<file path="src/rtl/vga_timing_gen.sv">
// Parametrised VGA timing generator: sync/DE decode, pixel coordinates, linear address, line/frame strobes.
// Optional colour-bar test pattern on RGB when VGA_TIMING_TPG_EN is defined; otherwise RGB is tied to 0.
module vga_timing_gen #(
  parameter int unsigned H_ACTIVE = 640,
  parameter int unsigned H_FP     = 16,
  parameter int unsigned H_SYNC   = 96,
  parameter int unsigned H_BP     = 48,
  parameter int unsigned V_ACTIVE = 480,
  parameter int unsigned V_FP     = 10,
  parameter int unsigned V_SYNC   = 2,
  parameter int unsigned V_BP     = 33,
  parameter bit          HS_POL   = 1'b0,
  parameter bit          VS_POL   = 1'b0,
  parameter int unsigned CW       = 11,
  parameter int unsigned AW       = 19
) (
  input  logic          CLK,
  input  logic          RST_N,
  input  logic          EN,
  output logic          HS,
  output logic          VS,
  output logic          DE,
  output logic [CW-1:0] X,
  output logic [CW-1:0] Y,
  output logic [AW-1:0] ADDR,
  output logic          SOL,
  output logic          SOF,
  output logic [23:0]   RGB
);

  localparam int unsigned H_TOTAL = H_ACTIVE + H_FP + H_SYNC + H_BP;
  localparam int unsigned V_TOTAL = V_ACTIVE + V_FP + V_SYNC + V_BP;

  localparam logic [CW-1:0] H_ACT      = CW'(H_ACTIVE);
  localparam logic [CW-1:0] H_ACT_LAST = CW'(H_ACTIVE - 1);
  localparam logic [CW-1:0] H_SYNC_BEG = CW'(H_ACTIVE + H_FP);
  localparam logic [CW-1:0] H_SYNC_LST = CW'(H_ACTIVE + H_FP + H_SYNC - 1);
  localparam logic [CW-1:0] H_LAST     = CW'(H_TOTAL - 1);
  localparam logic [CW-1:0] V_ACT      = CW'(V_ACTIVE);
  localparam logic [CW-1:0] V_ACT_LAST = CW'(V_ACTIVE - 1);
  localparam logic [CW-1:0] V_SYNC_BEG = CW'(V_ACTIVE + V_FP);
  localparam logic [CW-1:0] V_SYNC_LST = CW'(V_ACTIVE + V_FP + V_SYNC - 1);
  localparam logic [CW-1:0] V_LAST     = CW'(V_TOTAL - 1);

  logic [CW-1:0] hc;
  logic [CW-1:0] vc;
  logic [AW-1:0] addr;
  logic          de;
  logic          hs_act;
  logic          vs_act;
  logic          line_end;

  always_comb begin
    de       = (hc < H_ACT) && (vc < V_ACT);
    hs_act   = (hc >= H_SYNC_BEG) && (hc <= H_SYNC_LST);
    vs_act   = (vc >= V_SYNC_BEG) && (vc <= V_SYNC_LST);
    line_end = (hc == H_LAST);
  end

  always_ff @(posedge CLK or negedge RST_N) begin
    if (!RST_N) begin
      hc <= '0;
      vc <= '0;
    end else if (EN) begin
      if (line_end) begin
        hc <= '0;
        vc <= (vc == V_LAST) ? '0 : vc + CW'(1);
      end else begin
        hc <= hc + CW'(1);
      end
    end
  end

  // Restarts after the final visible pixel so it is already 0 when the next frame's DE begins.
  always_ff @(posedge CLK or negedge RST_N) begin
    if (!RST_N) begin
      addr <= '0;
    end else if (EN && de) begin
      if (hc == H_ACT_LAST && vc == V_ACT_LAST) addr <= '0;
      else                                      addr <= addr + AW'(1);
    end
  end

  always_ff @(posedge CLK or negedge RST_N) begin
    if (!RST_N) begin
      HS   <= ~HS_POL;
      VS   <= ~VS_POL;
      DE   <= 1'b0;
      X    <= '0;
      Y    <= '0;
      ADDR <= '0;
      SOL  <= 1'b0;
      SOF  <= 1'b0;
    end else if (EN) begin
      HS   <= hs_act ? HS_POL : ~HS_POL;
      VS   <= vs_act ? VS_POL : ~VS_POL;
      DE   <= de;
      ADDR <= addr;
      SOL  <= de && (hc == '0);
      SOF  <= de && (hc == '0) && (vc == '0);
      if (de) begin
        X <= hc;
        Y <= vc;
      end
    end
  end

`ifdef VGA_TIMING_TPG_EN
  localparam logic [CW-1:0] BAR_LAST = CW'(H_ACTIVE / 8 - 1);

  logic [CW-1:0] bar_cnt;
  logic [2:0]    bar_idx;
  logic [23:0]   bar_rgb;

  // Bar order white..black maps to R=~idx[1], G=~idx[2], B=~idx[0].
  always_comb begin
    bar_rgb = {{8{~bar_idx[1]}}, {8{~bar_idx[2]}}, {8{~bar_idx[0]}}};
  end

  always_ff @(posedge CLK or negedge RST_N) begin
    if (!RST_N) begin
      bar_cnt <= '0;
      bar_idx <= '0;
    end else if (EN) begin
      if (line_end) begin
        bar_cnt <= '0;
        bar_idx <= '0;
      end else if (bar_cnt == BAR_LAST) begin
        bar_cnt <= '0;
        bar_idx <= bar_idx + 3'd1;
      end else begin
        bar_cnt <= bar_cnt + CW'(1);
      end
    end
  end

  always_ff @(posedge CLK or negedge RST_N) begin
    if (!RST_N)  RGB <= '0;
    else if (EN) RGB <= de ? bar_rgb : '0;
  end
`else
  assign RGB = '0;
`endif

endmodule

</file>
<file path="config.mk">
export PLATFORM = asap7
export DESIGN_NAME = vga_timing_gen
export DESIGN_NICKNAME = d
export VERILOG_FILES = /design/src/rtl/vga_timing_gen.sv
export SDC_FILE = /design/constraint.sdc
export NUM_CORES = 1
export LEC_CHECK = 0
export CAP_MARGIN = 10
export CORE_ASPECT_RATIO = 0.6
export CORE_MARGIN = 1
export CORE_UTILIZATION = 68
export CORNER = TC
export CTS_CLUSTER_DIAMETER = 8
export DETAILED_ROUTE_END_ITERATION = 10
export DONT_BUFFER_PORTS = 1
export PLACE_DENSITY = 0.95
export SYNTH_ARGS = -nofsm -noshare
export SYNTH_HDL_FRONTEND = slang
export SYNTH_SLANG_ARGS = --single-unit
</file>
<file path="constraint.sdc">
# times in ps, capacitances in fF
create_clock -name CLK -period 820 [get_ports CLK]
set_clock_uncertainty 15 [all_clocks]
set_input_delay 123 -clock CLK [delete_from_list [all_inputs] [get_ports CLK]]
set_output_delay 123 -clock CLK [all_outputs]
set_load 2 [all_outputs]
</file>
* Word-level counts from Yosys, hierarchy flattened
Index checks and enable logic that the tools add are counted.
Cells by class: add/subtract/negate cells 3, order comparisons 6, equal/unequal tests 4, muxes and demuxes 5, reductions and logical operators 11
Operators with widths (number):
- $eq 11x10->1 const B | 3
- $add 11x1->11 const B | 2
- $logic_not 11->1 | 2
- $mux 11 | 2
- $add 19x1->19 const B | 1
- $mux 19 | 1
- $eq 11x9->1 const B | 1
- $ge 11x10->1 const B | 1
- $ge 11x9->1 const B | 1
- $le 11x10->1 const B | 1
- $le 11x9->1 const B | 1
- $lt 11x10->1 const B | 1
- $lt 11x9->1 const B | 1
- $logic_and 1x1->1 | 7
- $reduce_and 2->1 | 2
- $mux 1 | 2
Storage, ports and cells: flip-flop bits (word level) 87, output and inout bits 70, logic and storage cells 40

* Logic depth before layout (Yosys ltp)
Gate-level depths: netlist of the first run.
depth after elaboration 4, mapped depth 8

* Worst setup path before layout of the first run
No wires, ideal clock.
kind input port to flip-flop, start point input port EN, end point register hc[9], setup time 18.7 ps, data arrival time 321.9 ps, required time 786.3 ps, setup slack 464.4 ps, stages on the path 7, cells stage by stage BUFx2 -> INVx1 -> BUFx2 -> OR3x1 -> OR3x1 -> XOR2x2 -> AND2x2
RTL lines:
- start: declaration | line 19 | input logic EN,
- end signal: assignment | line 69 | hc <= hc + CW'(1);
- end: declaration | line 45 | logic [CW-1:0] hc;

* Worst setup path in the final report of the first run
start point register vc[6], end point register addr[15]
Between the ends: cells in the longest elaborated chain, start to end 3, elaborated cells on any way between the ends 6, those cells by class 1 x order compare; 1 x eq/ne; 1 x mux; 3 x reduce/logical
RTL lines:
- start: declaration | line 46 | logic [CW-1:0] vc;
- start signal: assignment | line 67 | vc <= (vc == V_LAST) ? '0 : vc + CW'(1);
- $lt 11x9->1 / $eq 11x9->1 (equally long branches) | line 54, 79
- $logic_and 1x1->1, on equally long branches | line 54, 79
- $logic_and 1x1->1 / $mux 19 (equally long branches) | line 78, 79
- end signal: assignment | line 80 | else addr <= addr + AW'(1);
- end: declaration | line 47 | logic [AW-1:0] addr;
Several ways; a longest one is shown, not always the timed one. A chain may end at the register's enable or synchronous reset.

==> flow_summary.ini, run 1 <==
[outcome]
status = completed

[floorplanning]
die-area_um2 = 140
start_util = 0.708
std_cell_rows = 27
die_h_um = 9.57
chipWidth_um = 14.6
ios = 73
core_um2 = 91.7

[placement]
portBuffers = 0
dpl_worst_slack_ps = 432
dp.cells = 560
place.gp.congestion = 0.621
place_area_um2 = 67.4
dpl.hpwl_um = 847

[route]
wl_per_cell_um = 2.00
avgViaCountPerCell = 7.30
final_antenna_net_count = 0
firstDrtPassIters = 4
finalWirelength_um = 1150
drc_errors = 0
drt_iter0_drc = 128
via_count = 4206

[clock_tree]
ctsHoldBuffers = 0
clk_path_buf_depth = 2
cts_tree = built
cts_setup_buffers = 0
clkSinkCount = 87
cts.htree.levels = 3
cts_root_buf = BUFx4
path_clk_slew_ps = 27
cts_buffers = 9
cts_resized = 0
clock_latency_ps = 66

[worst_setup_path]
cp_max_fo = 17
r2r-start = vc[6]
worst_r2r_path_depth = 5
cp-start-kind = flip-flop
reg2reg_slack_ps = 425
critPathKind = reg2reg
reg2reg_to = addr[15]
cp.required_ps = 853
worstPathArrival_ps = 428
crit_path_end_kind = flip-flop

[yosys]
ys.flop_type = DFFASRHQNx1
synth_cells = 446
synth.area.top_cells = DFFASRHQNx1 (51%), OA21x2 (6.3%), NAND2x1 (6.2%)
yosysSeqAreaShare = 0.508
yosysWarningCount = 1
synth_commonest_cells = DFFASRHQNx1 (87), INVx1 (61), NAND2x1 (46)
synth.top_cell.area_share = 0.508
ys_seq_elements = 87
yosysUniqueCellTypes = 32
avgSynthCellArea_um2 = 0.146
async_flop_share = 1.00
yosysTopAreaCell = DFFASRHQNx1
syn-cell-area_um2 = 65.0
post-synth-top-count-cell = DFFASRHQNx1

[sta]
post-route-period-util = 0.481
drv_slew = 0
min_period_ps = 395
setup_viol = 0
fin_ws_ps = 425
holdWs_ps = 15.7
hold_violations = 0
worst_pin_slew_ps = 167
rsz0062_at_grt = false
fmax_mhz = 2530
setup_tns_ps = 0
relSlewSlack = 0.479

[grt]
grt_usage = 0.102
grt_overflow_total = 0
grt_pass1_wl_um = 1810
grt_max_degree = 88
grt_pass1_vias = 3734

[final_layout]
fill_cells = 446
final_cells = 576
drive_above_1_share = 0.199
area_growth_pct = 6.53
multi_input_area_um2 = 25.4
fin_area_um2 = 69.2
antenna_cells = 0
regArea_um2 = 33.0
fin_nets = 520

[flow_run]
max_cap_viol_count = 0

[hold_path]
min_path_type = in2async

[power]
vdd_drop_max_mv = 1.60
powerDensity_nw_per_um2 = 5410
leakagePower_uw = 0.0445
==> worst max-delay path, cell delays in order, from the launching register on <==
cell,delay (ps)
DFFASRHQNx1,89
OR4x1,64
OA21x2,31
NAND2x1,72
OR2x2,65
AND3x2,36
==> layout make-up <==
cell class | instances | share of cell area
clock buffer | 11 | 0.0187
clock inverter | 5 | 0.00695
inverter | 61 | 0.0386
multi-input combinational | 247 | 0.366
sequential | 87 | 0.477
tap | 54 | 0.0228
tie | 111 | 0.0701
==> layout by cell type (no fill, tap or decap), drive strengths merged, types with 4 or more instances in the layout <==
master and instances:
AND2 12, AND3 20, AND4 4, AO21 6, AOI21 5, BUF 11, DFFASRHQN 87, INV 66
NAND2 46, NOR2 6, OA21 40, OAI21 14, OR2 10, OR3 29, OR4 16, OR5 10
TIEHI 87, TIELO 24, XNOR2 5, XOR2 12
==> routing by layer <==
| layer | GRT usage | part of all wire | up-vias | routed length [um] |
|---|---|---|---|---|
| M7 | 0 | 0 | - | 0 |
| M6 | 0 | 0.00087 | 0 | 1 |
| M5 | 0.0232 | 0.031 | 2 | 36 |
| M4 | 0.0447 | 0.17 | 50 | 195 |
| M3 | 0.189 | 0.45 | 407 | 521 |
| M2 | 0.248 | 0.34 | 2277 | 396 |
| M1 | - | - | 1470 | - |
==> cell families after synthesis <==
group	after synthesis	synth area share
buffers and inverters	110	0.101
other	2	0.00135
AND/OR/NAND/NOR	158	0.229
flip-flops	87	0.508
AO/OA/AOI/OAI	72	0.120
XOR/XNOR	17	0.0420
==> metrics by stage <==
step / power [uW] / util
6_report: 375 / 0.755
5_1_grt: 385 / 0.755
4_1_cts: 375 / 0.755
3_5_place_dp: 300 / 0.735
3_3_place_gp: 296 / 0.735
2_1_floorplan: 295 / -
==> how the worst max path moves through the flow <==
stage / slack [ps] / cells past startpoint / endpoint / startpoint
2_1_floorplan: 464 / 7 / hc[9] / EN
3_3_place_gp: 436 / 5 / SOF / EN
3_5_place_dp: 432 / 5 / SOF / EN
4_1_cts: 431 / 5 / addr[13] / vc[6]
5_1_grt: 417 / 5 / addr[13] / vc[6]
6_report: 425 / 5 / addr[15] / vc[6]
==> sequential cells by signal (all words and copies together) (netlist names) <==
signal / flops
ADDR: 19
addr: 19
X: 11
Y: 11
hc: 11
vc: 11
DE: 1
HS: 1
SOF: 1
SOL: 1
VS: 1
==> power breakdown <==
| part | internal [uW] | switching (uW) |
|---|---|---|
| registers | 157 | 36.0 |
| clock network | 32.4 | 44.7 |
| logic | 49.1 | 55.5 |
Power figures use the tool's default switching activity.
==> inputs of run 2 (changes only) <==
--- a/config.mk
+++ b/config.mk
@@ -8,12 +8,12 @@
 export CAP_MARGIN = 10
 export CORE_ASPECT_RATIO = 0.6
 export CORE_MARGIN = 1
-export CORE_UTILIZATION = 68
+export CORE_UTILIZATION = 63
 export CORNER = TC
 export CTS_CLUSTER_DIAMETER = 8
 export DETAILED_ROUTE_END_ITERATION = 10
 export DONT_BUFFER_PORTS = 1
-export PLACE_DENSITY = 0.95
+export PLACE_DENSITY = 0.9
 export SYNTH_ARGS = -nofsm -noshare
 export SYNTH_HDL_FRONTEND = slang
 export SYNTH_SLANG_ARGS = --single-unit
==> constraint.sdc (replaced) <==
# times in ps, capacitances in fF
create_clock -name CLK -period 407 [get_ports CLK]
set_clock_uncertainty 15 [all_clocks]
set_input_delay 61.05 -clock CLK [delete_from_list [all_inputs] [get_ports CLK]]
set_output_delay 61.05 -clock CLK [all_outputs]
set_load 2 [all_outputs]
==> run 2 against run 1 <==
Net effect: setup slack worse by 380 ps; fmax is 10% higher; design area is 1.9% higher; sequential power is 96% higher; first-iteration DRC count is 24% higher; non-clock buffer count is 13 higher; routed wire length is 0.35% lower; combinational power is 120% higher; worst hold slack worse by 9.8 ps; clock power is 89% higher; largest cell class unchanged; largest power group unchanged; highest routed layer is now M5.
==> flow_summary.ini, run 2 (synthesis gave the netlist of run 1 again) <==
[sta]
setup_viol = 0
relSlewSlack = 0.345
drv_slew = 0
rsz0062_at_grt = false
fmax_mhz = 2790
setup_tns_ps = 0
post-route-period-util = 0.880
worst_pin_slew_ps = 210
min_period_ps = 358
hold_violations = 0

[floorplanning]
start_util = 0.658
core_um2 = 98.8
chipWidth_um = 15.1
ios = 73
die_h_um = 9.87
std_cell_rows = 28
die-area_um2 = 149

[worst_setup_path]
cp-start-kind = flip-flop
cp_slowest_cell = DFFASRHQNx1
crit_family = simple AND/OR/NAND/NOR gates
crit_path_end_kind = flip-flop
critPathKind = reg2reg
worstPathArrival_ps = 391
path_buf_inv = 0
crit_chain = OR4x1 > OR3x2 > OR5x1 > OR2x2 > XOR2x2
cp.required_ps = 440
cp_max_fo = 8
slowest_delay_ps = 85

[flow_run]
max_cap_viol_count = 0

[clock_tree]
clk_path_buf_depth = 2
cts_tree = built
cts.htree.levels = 3
cts_root_buf = BUFx4
ctsHoldBuffers = 3
clkSinkCount = 87
path_clk_slew_ps = 28
cts_setup_buffers = 0
cts_buffers = 9
clock_latency_ps = 66

[final_layout]
top_regs = ADDR (19), addr (19)
multi_input_area_um2 = 25.4
drive_above_1_share = 0.219
final_cell_mix = DFFASRHQNx1 (87), TIEHIx1 (87), INVx1 (61)
antenna_cells = 0
final_cells = 591
fill_cells = 485
regArea_um2 = 33.0
fin_nets = 533
area_growth_pct = 8.60

[outcome]
status = completed

[placement]
place.gp.congestion = 0.610
portBuffers = 0
dpl.hpwl_um = 831
dp.cells = 571

[route]
final_antenna_net_count = 0
drt_iter0_drc = 159
drc_errors = 0
avgViaCountPerCell = 7.08
firstDrtPassIters = 4
wl_per_cell_um = 1.94
finalWirelength_um = 1150
via_count = 4184

[grt]
grt_overflow_total = 0
grt_pass1_vias = 3664
grt_usage = 0.0942
grt_pass1_wl_um = 1790
grt_max_degree = 88

[hold_path]
min_path_type = in2async

[power]
vdd_drop_max_mv = 3.04
powerDensity_nw_per_um2 = 10800
leakagePower_uw = 0.0460
==> run 2: changes by cell type in the layout (fill, tap and decap cells not counted), sizes merged <==
cell     delta
CKINVDC     +1
BUF        +12
==> run 2: final cells by class <==
class / instances / share of cell area
clock buffers: 10 / 0.0155
repair buffers: 13 / 0.0176
multi-input cells: 247 / 0.359
inverters: 61 / 0.0378
tie cells: 111 / 0.0688
clock inverters: 6 / 0.0103
flip-flops and latches: 87 / 0.467
well taps: 56 / 0.0231
==> run 2: final timing paths <==
path | slack [ps] | cells past startpoint | start | endpoint
min reg2reg | 42 | 1 | VS | VS
min in group CLK | 12 | 2 | EN | VS
max reg2reg | 49 | 5 | hc[1] | vc[4]
min | 6 | 3 | RST_N | ADDR[11]
max in group asynchronous | 245 | 3 | RST_N | HS
max | 49 | 5 | hc[1] | vc[4]
==> run 2: worst reg2reg max path, delay by kind of cell (launching register included) <==
family | cells | stage delay [ps]
simple gates | 4 | 207
flops | 1 | 85
xor+xnor | 1 | 34
==> run 2: where the power goes <==
group	switching [uW]	internal, uW
logic	128	106
clock network	90.6	55.4
registers	62.6	316
==> run 2: layer usage <==
metal / global-route usage / vias to the layer above / wire (um)
M7: 0 / - / 0
M4: 0.0467 / 41 / 192
M6: 0 / 0 / 0
M5: 0.0213 / 0 / 29
M2: 0.236 / 2284 / 414
M3: 0.164 / 363 / 511
M1: - / 1496 / -
==> run 2: per-stage QoR <==
stage | power (uW) | hold slack [ps] | setup WS (ps) | util | cell area [um2]
3_5_place_dp | 610 | 26.9 | 56.0 | 0.692 | 68.3
4_1_cts | 758 | 8.48 | 51.6 | 0.713 | 70.5
2_1_floorplan | 595 | 19.4 | 75.1 | - | 69.7
3_3_place_gp | 603 | 27.6 | 65.9 | 0.692 | 68.3
5_1_grt | 781 | 8.55 | 42.8 | 0.714 | 70.6
6_report | 759 | 5.95 | 48.9 | 0.714 | 70.6
==> inputs of run 3 (changes only) <==
==> constraint.sdc (replaced) <==
# times in ps, capacitances in fF
create_clock -name CLK -period 407 [get_ports CLK]
set_clock_uncertainty 15 [all_clocks]
set_input_delay 101.75 -clock CLK [delete_from_list [all_inputs] [get_ports CLK]]
set_output_delay 101.75 -clock CLK [all_outputs]
set_load 2 [all_outputs]
==> run 3 against run 2 <==
Net effect: combinational power about the same; setup slack got worse by 2.2 ps; design area decreased by 0.79%; fmax decreased by 0.61%; first-iteration DRC count increased by 3.8%; non-clock buffer count decreased by 3; clock power about the same; count of clock-buffer cells in the layout increased by 1; largest cell class unchanged; routed wire length increased by 3.2%; final cell count decreased by 0.51%; total power decreased by 0.66%; worst hold slack improved by 1.8 ps.
==> flow_summary.ini, run 3 (synthesis gave the netlist of run 1 again) <==
[outcome]
status = completed

[final_layout]
fin_nets = 530
fin_area_um2 = 70.0
drive_above_1_share = 0.214
fill_cells = 506
antenna_cells = 0
final_cell_mix = DFFASRHQNx1 (87), TIEHIx1 (87), INVx1 (61)
top_regs = ADDR (19), addr (19)
area_growth_pct = 7.74

[sta]
fin_ws_ps = 46.7
setup_viol = 0
fmax_mhz = 2780
drv_slew = 0
hold_violations = 0
worst_pin_slew_ps = 151
min_period_ps = 360
post-route-period-util = 0.885
rsz0062_at_grt = false
relSlewSlack = 0.527
setup_tns_ps = 0

[worst_setup_path]
cp_max_fo = 8
reg2reg_slack_ps = 47
cp-startpoint = hc[1]
slowest_delay_ps = 85
cp_common_cell = OR4x1
crit_chain = OR4x1 > OR3x2 > OR3x1 > OR4x1 > XOR2x2
reg2reg_to = vc[8]
setup.worst_path.end = vc[8]
cp-start-kind = flip-flop
crit_path_end_kind = flip-flop
cp_slowest_cell = DFFASRHQNx1
r2r-start = hc[1]
cp.required_ps = 440
crit_family = simple AND/OR/NAND/NOR gates
worst_r2r_path_depth = 5
worstPathArrival_ps = 394
path_buf_inv = 0
critPathKind = reg2reg
path_depth = 5

[clock_tree]
clock_latency_ps = 65
clk_path_buf_depth = 2
cts_tree = built
clkSinkCount = 87
cts_setup_buffers = 0
ctsHoldBuffers = 2
cts.htree.levels = 3
cts_buffers = 9
path_clk_slew_ps = 27
cts_root_buf = BUFx4

[placement]
portBuffers = 0
place.gp.congestion = 0.592
dpl_worst_slack_ps = 56.5
place_area_um2 = 68.2
dpl.hpwl_um = 853

[route]
firstDrtPassIters = 4
finalWirelength_um = 1180
avgViaCountPerCell = 7.14
drc_errors = 0
via_count = 4197
wl_per_cell_um = 2.01
final_antenna_net_count = 0
drt_iter0_drc = 165

[floorplanning]
std_cell_rows = 28
chipWidth_um = 15.1
start_util = 0.658
ios = 73
core_um2 = 98.8
die-area_um2 = 149
die_h_um = 9.87

[power]
vdd_drop_max_mv = 2.64
power.total_uw = 754
leakagePower_uw = 0.0456
powerDensity_nw_per_um2 = 10800

[grt]
grt_pass1_vias = 3785
grt_max_degree = 87
grt_pass1_wl_um = 1870
grt_usage = 0.0981
grt_overflow_total = 0

[hold_path]
min_path_type = in2async

[flow_run]
max_cap_viol_count = 0
[run 3: cell count changes in the layout (fill, tap and decap cells not counted)]
cell / before / now
INVx3: 2 / 4
INVx5: 0 / 1
INVx4: 3 / 0
CKINVDCx5p33: 1 / 0
BUFx6f: 1 / 0
BUFx2: 3 / 2
[run 3: per-stage QoR]
stage	utilization	std cells	hold WS [ps]
after floorplan	-	555	41.1
after global placement	0.690	570	43.2
after detailed placement	0.690	570	45.0
after CTS	0.709	588	11.1
after global routing	0.709	588	8.22
final	0.709	588	7.71
[run 3: how the worst min path moves through the flow]
stage / from / endpoint / slack [ps] / cells after the start
2_1_floorplan: X[0] / X[0] / 41 / 1
3_5_place_dp: VS / VS / 45 / 1
4_1_cts: RST_N / HS / 11 / 1
6_report: RST_N / HS / 8 / 1
5_1_grt: RST_N / HS / 8 / 1
3_3_place_gp: VS / VS / 43 / 1
[run 3: metal layers]
| metal | GRT usage | vias to the layer above | wire, um |
|---|---|---|---|
| M1 | - | 1490 | - |
| M2 | 0.240 | 2290 | 413 |
| M3 | 0.175 | 372 | 542 |
| M4 | 0.0494 | 45 | 193 |
| M5 | 0.0219 | 0 | 35 |
| M6 | 0 | 0 | 0 |
| M7 | 0 | - | 0 |
[run 3: layout make-up]
cell class / count / area (um2) / share of cell area
sequential: 87 / 33.0 / 0.471
multi-input combinational: 247 / 25.4 / 0.362
tie: 111 / 4.86 / 0.0694
inverter: 61 / 2.67 / 0.0381
tap: 56 / 1.63 / 0.0233
clock buffer: 11 / 1.17 / 0.0167
timing repair buffer: 10 / 0.948 / 0.0135
clock inverter: 5 / 0.394 / 0.00562
[run 3: report_power, final]
part	leakage [uW]	switching, uW	total [uW]	internal (uW)
clock	0.00182	86.7	143	56.0
combinational	0.0277	126	231	105
sequential	0.0160	63.7	380	317
[run 3: worst register-to-register path, delay by kind of cell (launching register included)]
family	cells	stage delay, ps
xor+xnor	1	35
flops	1	85
simple gates	4	208
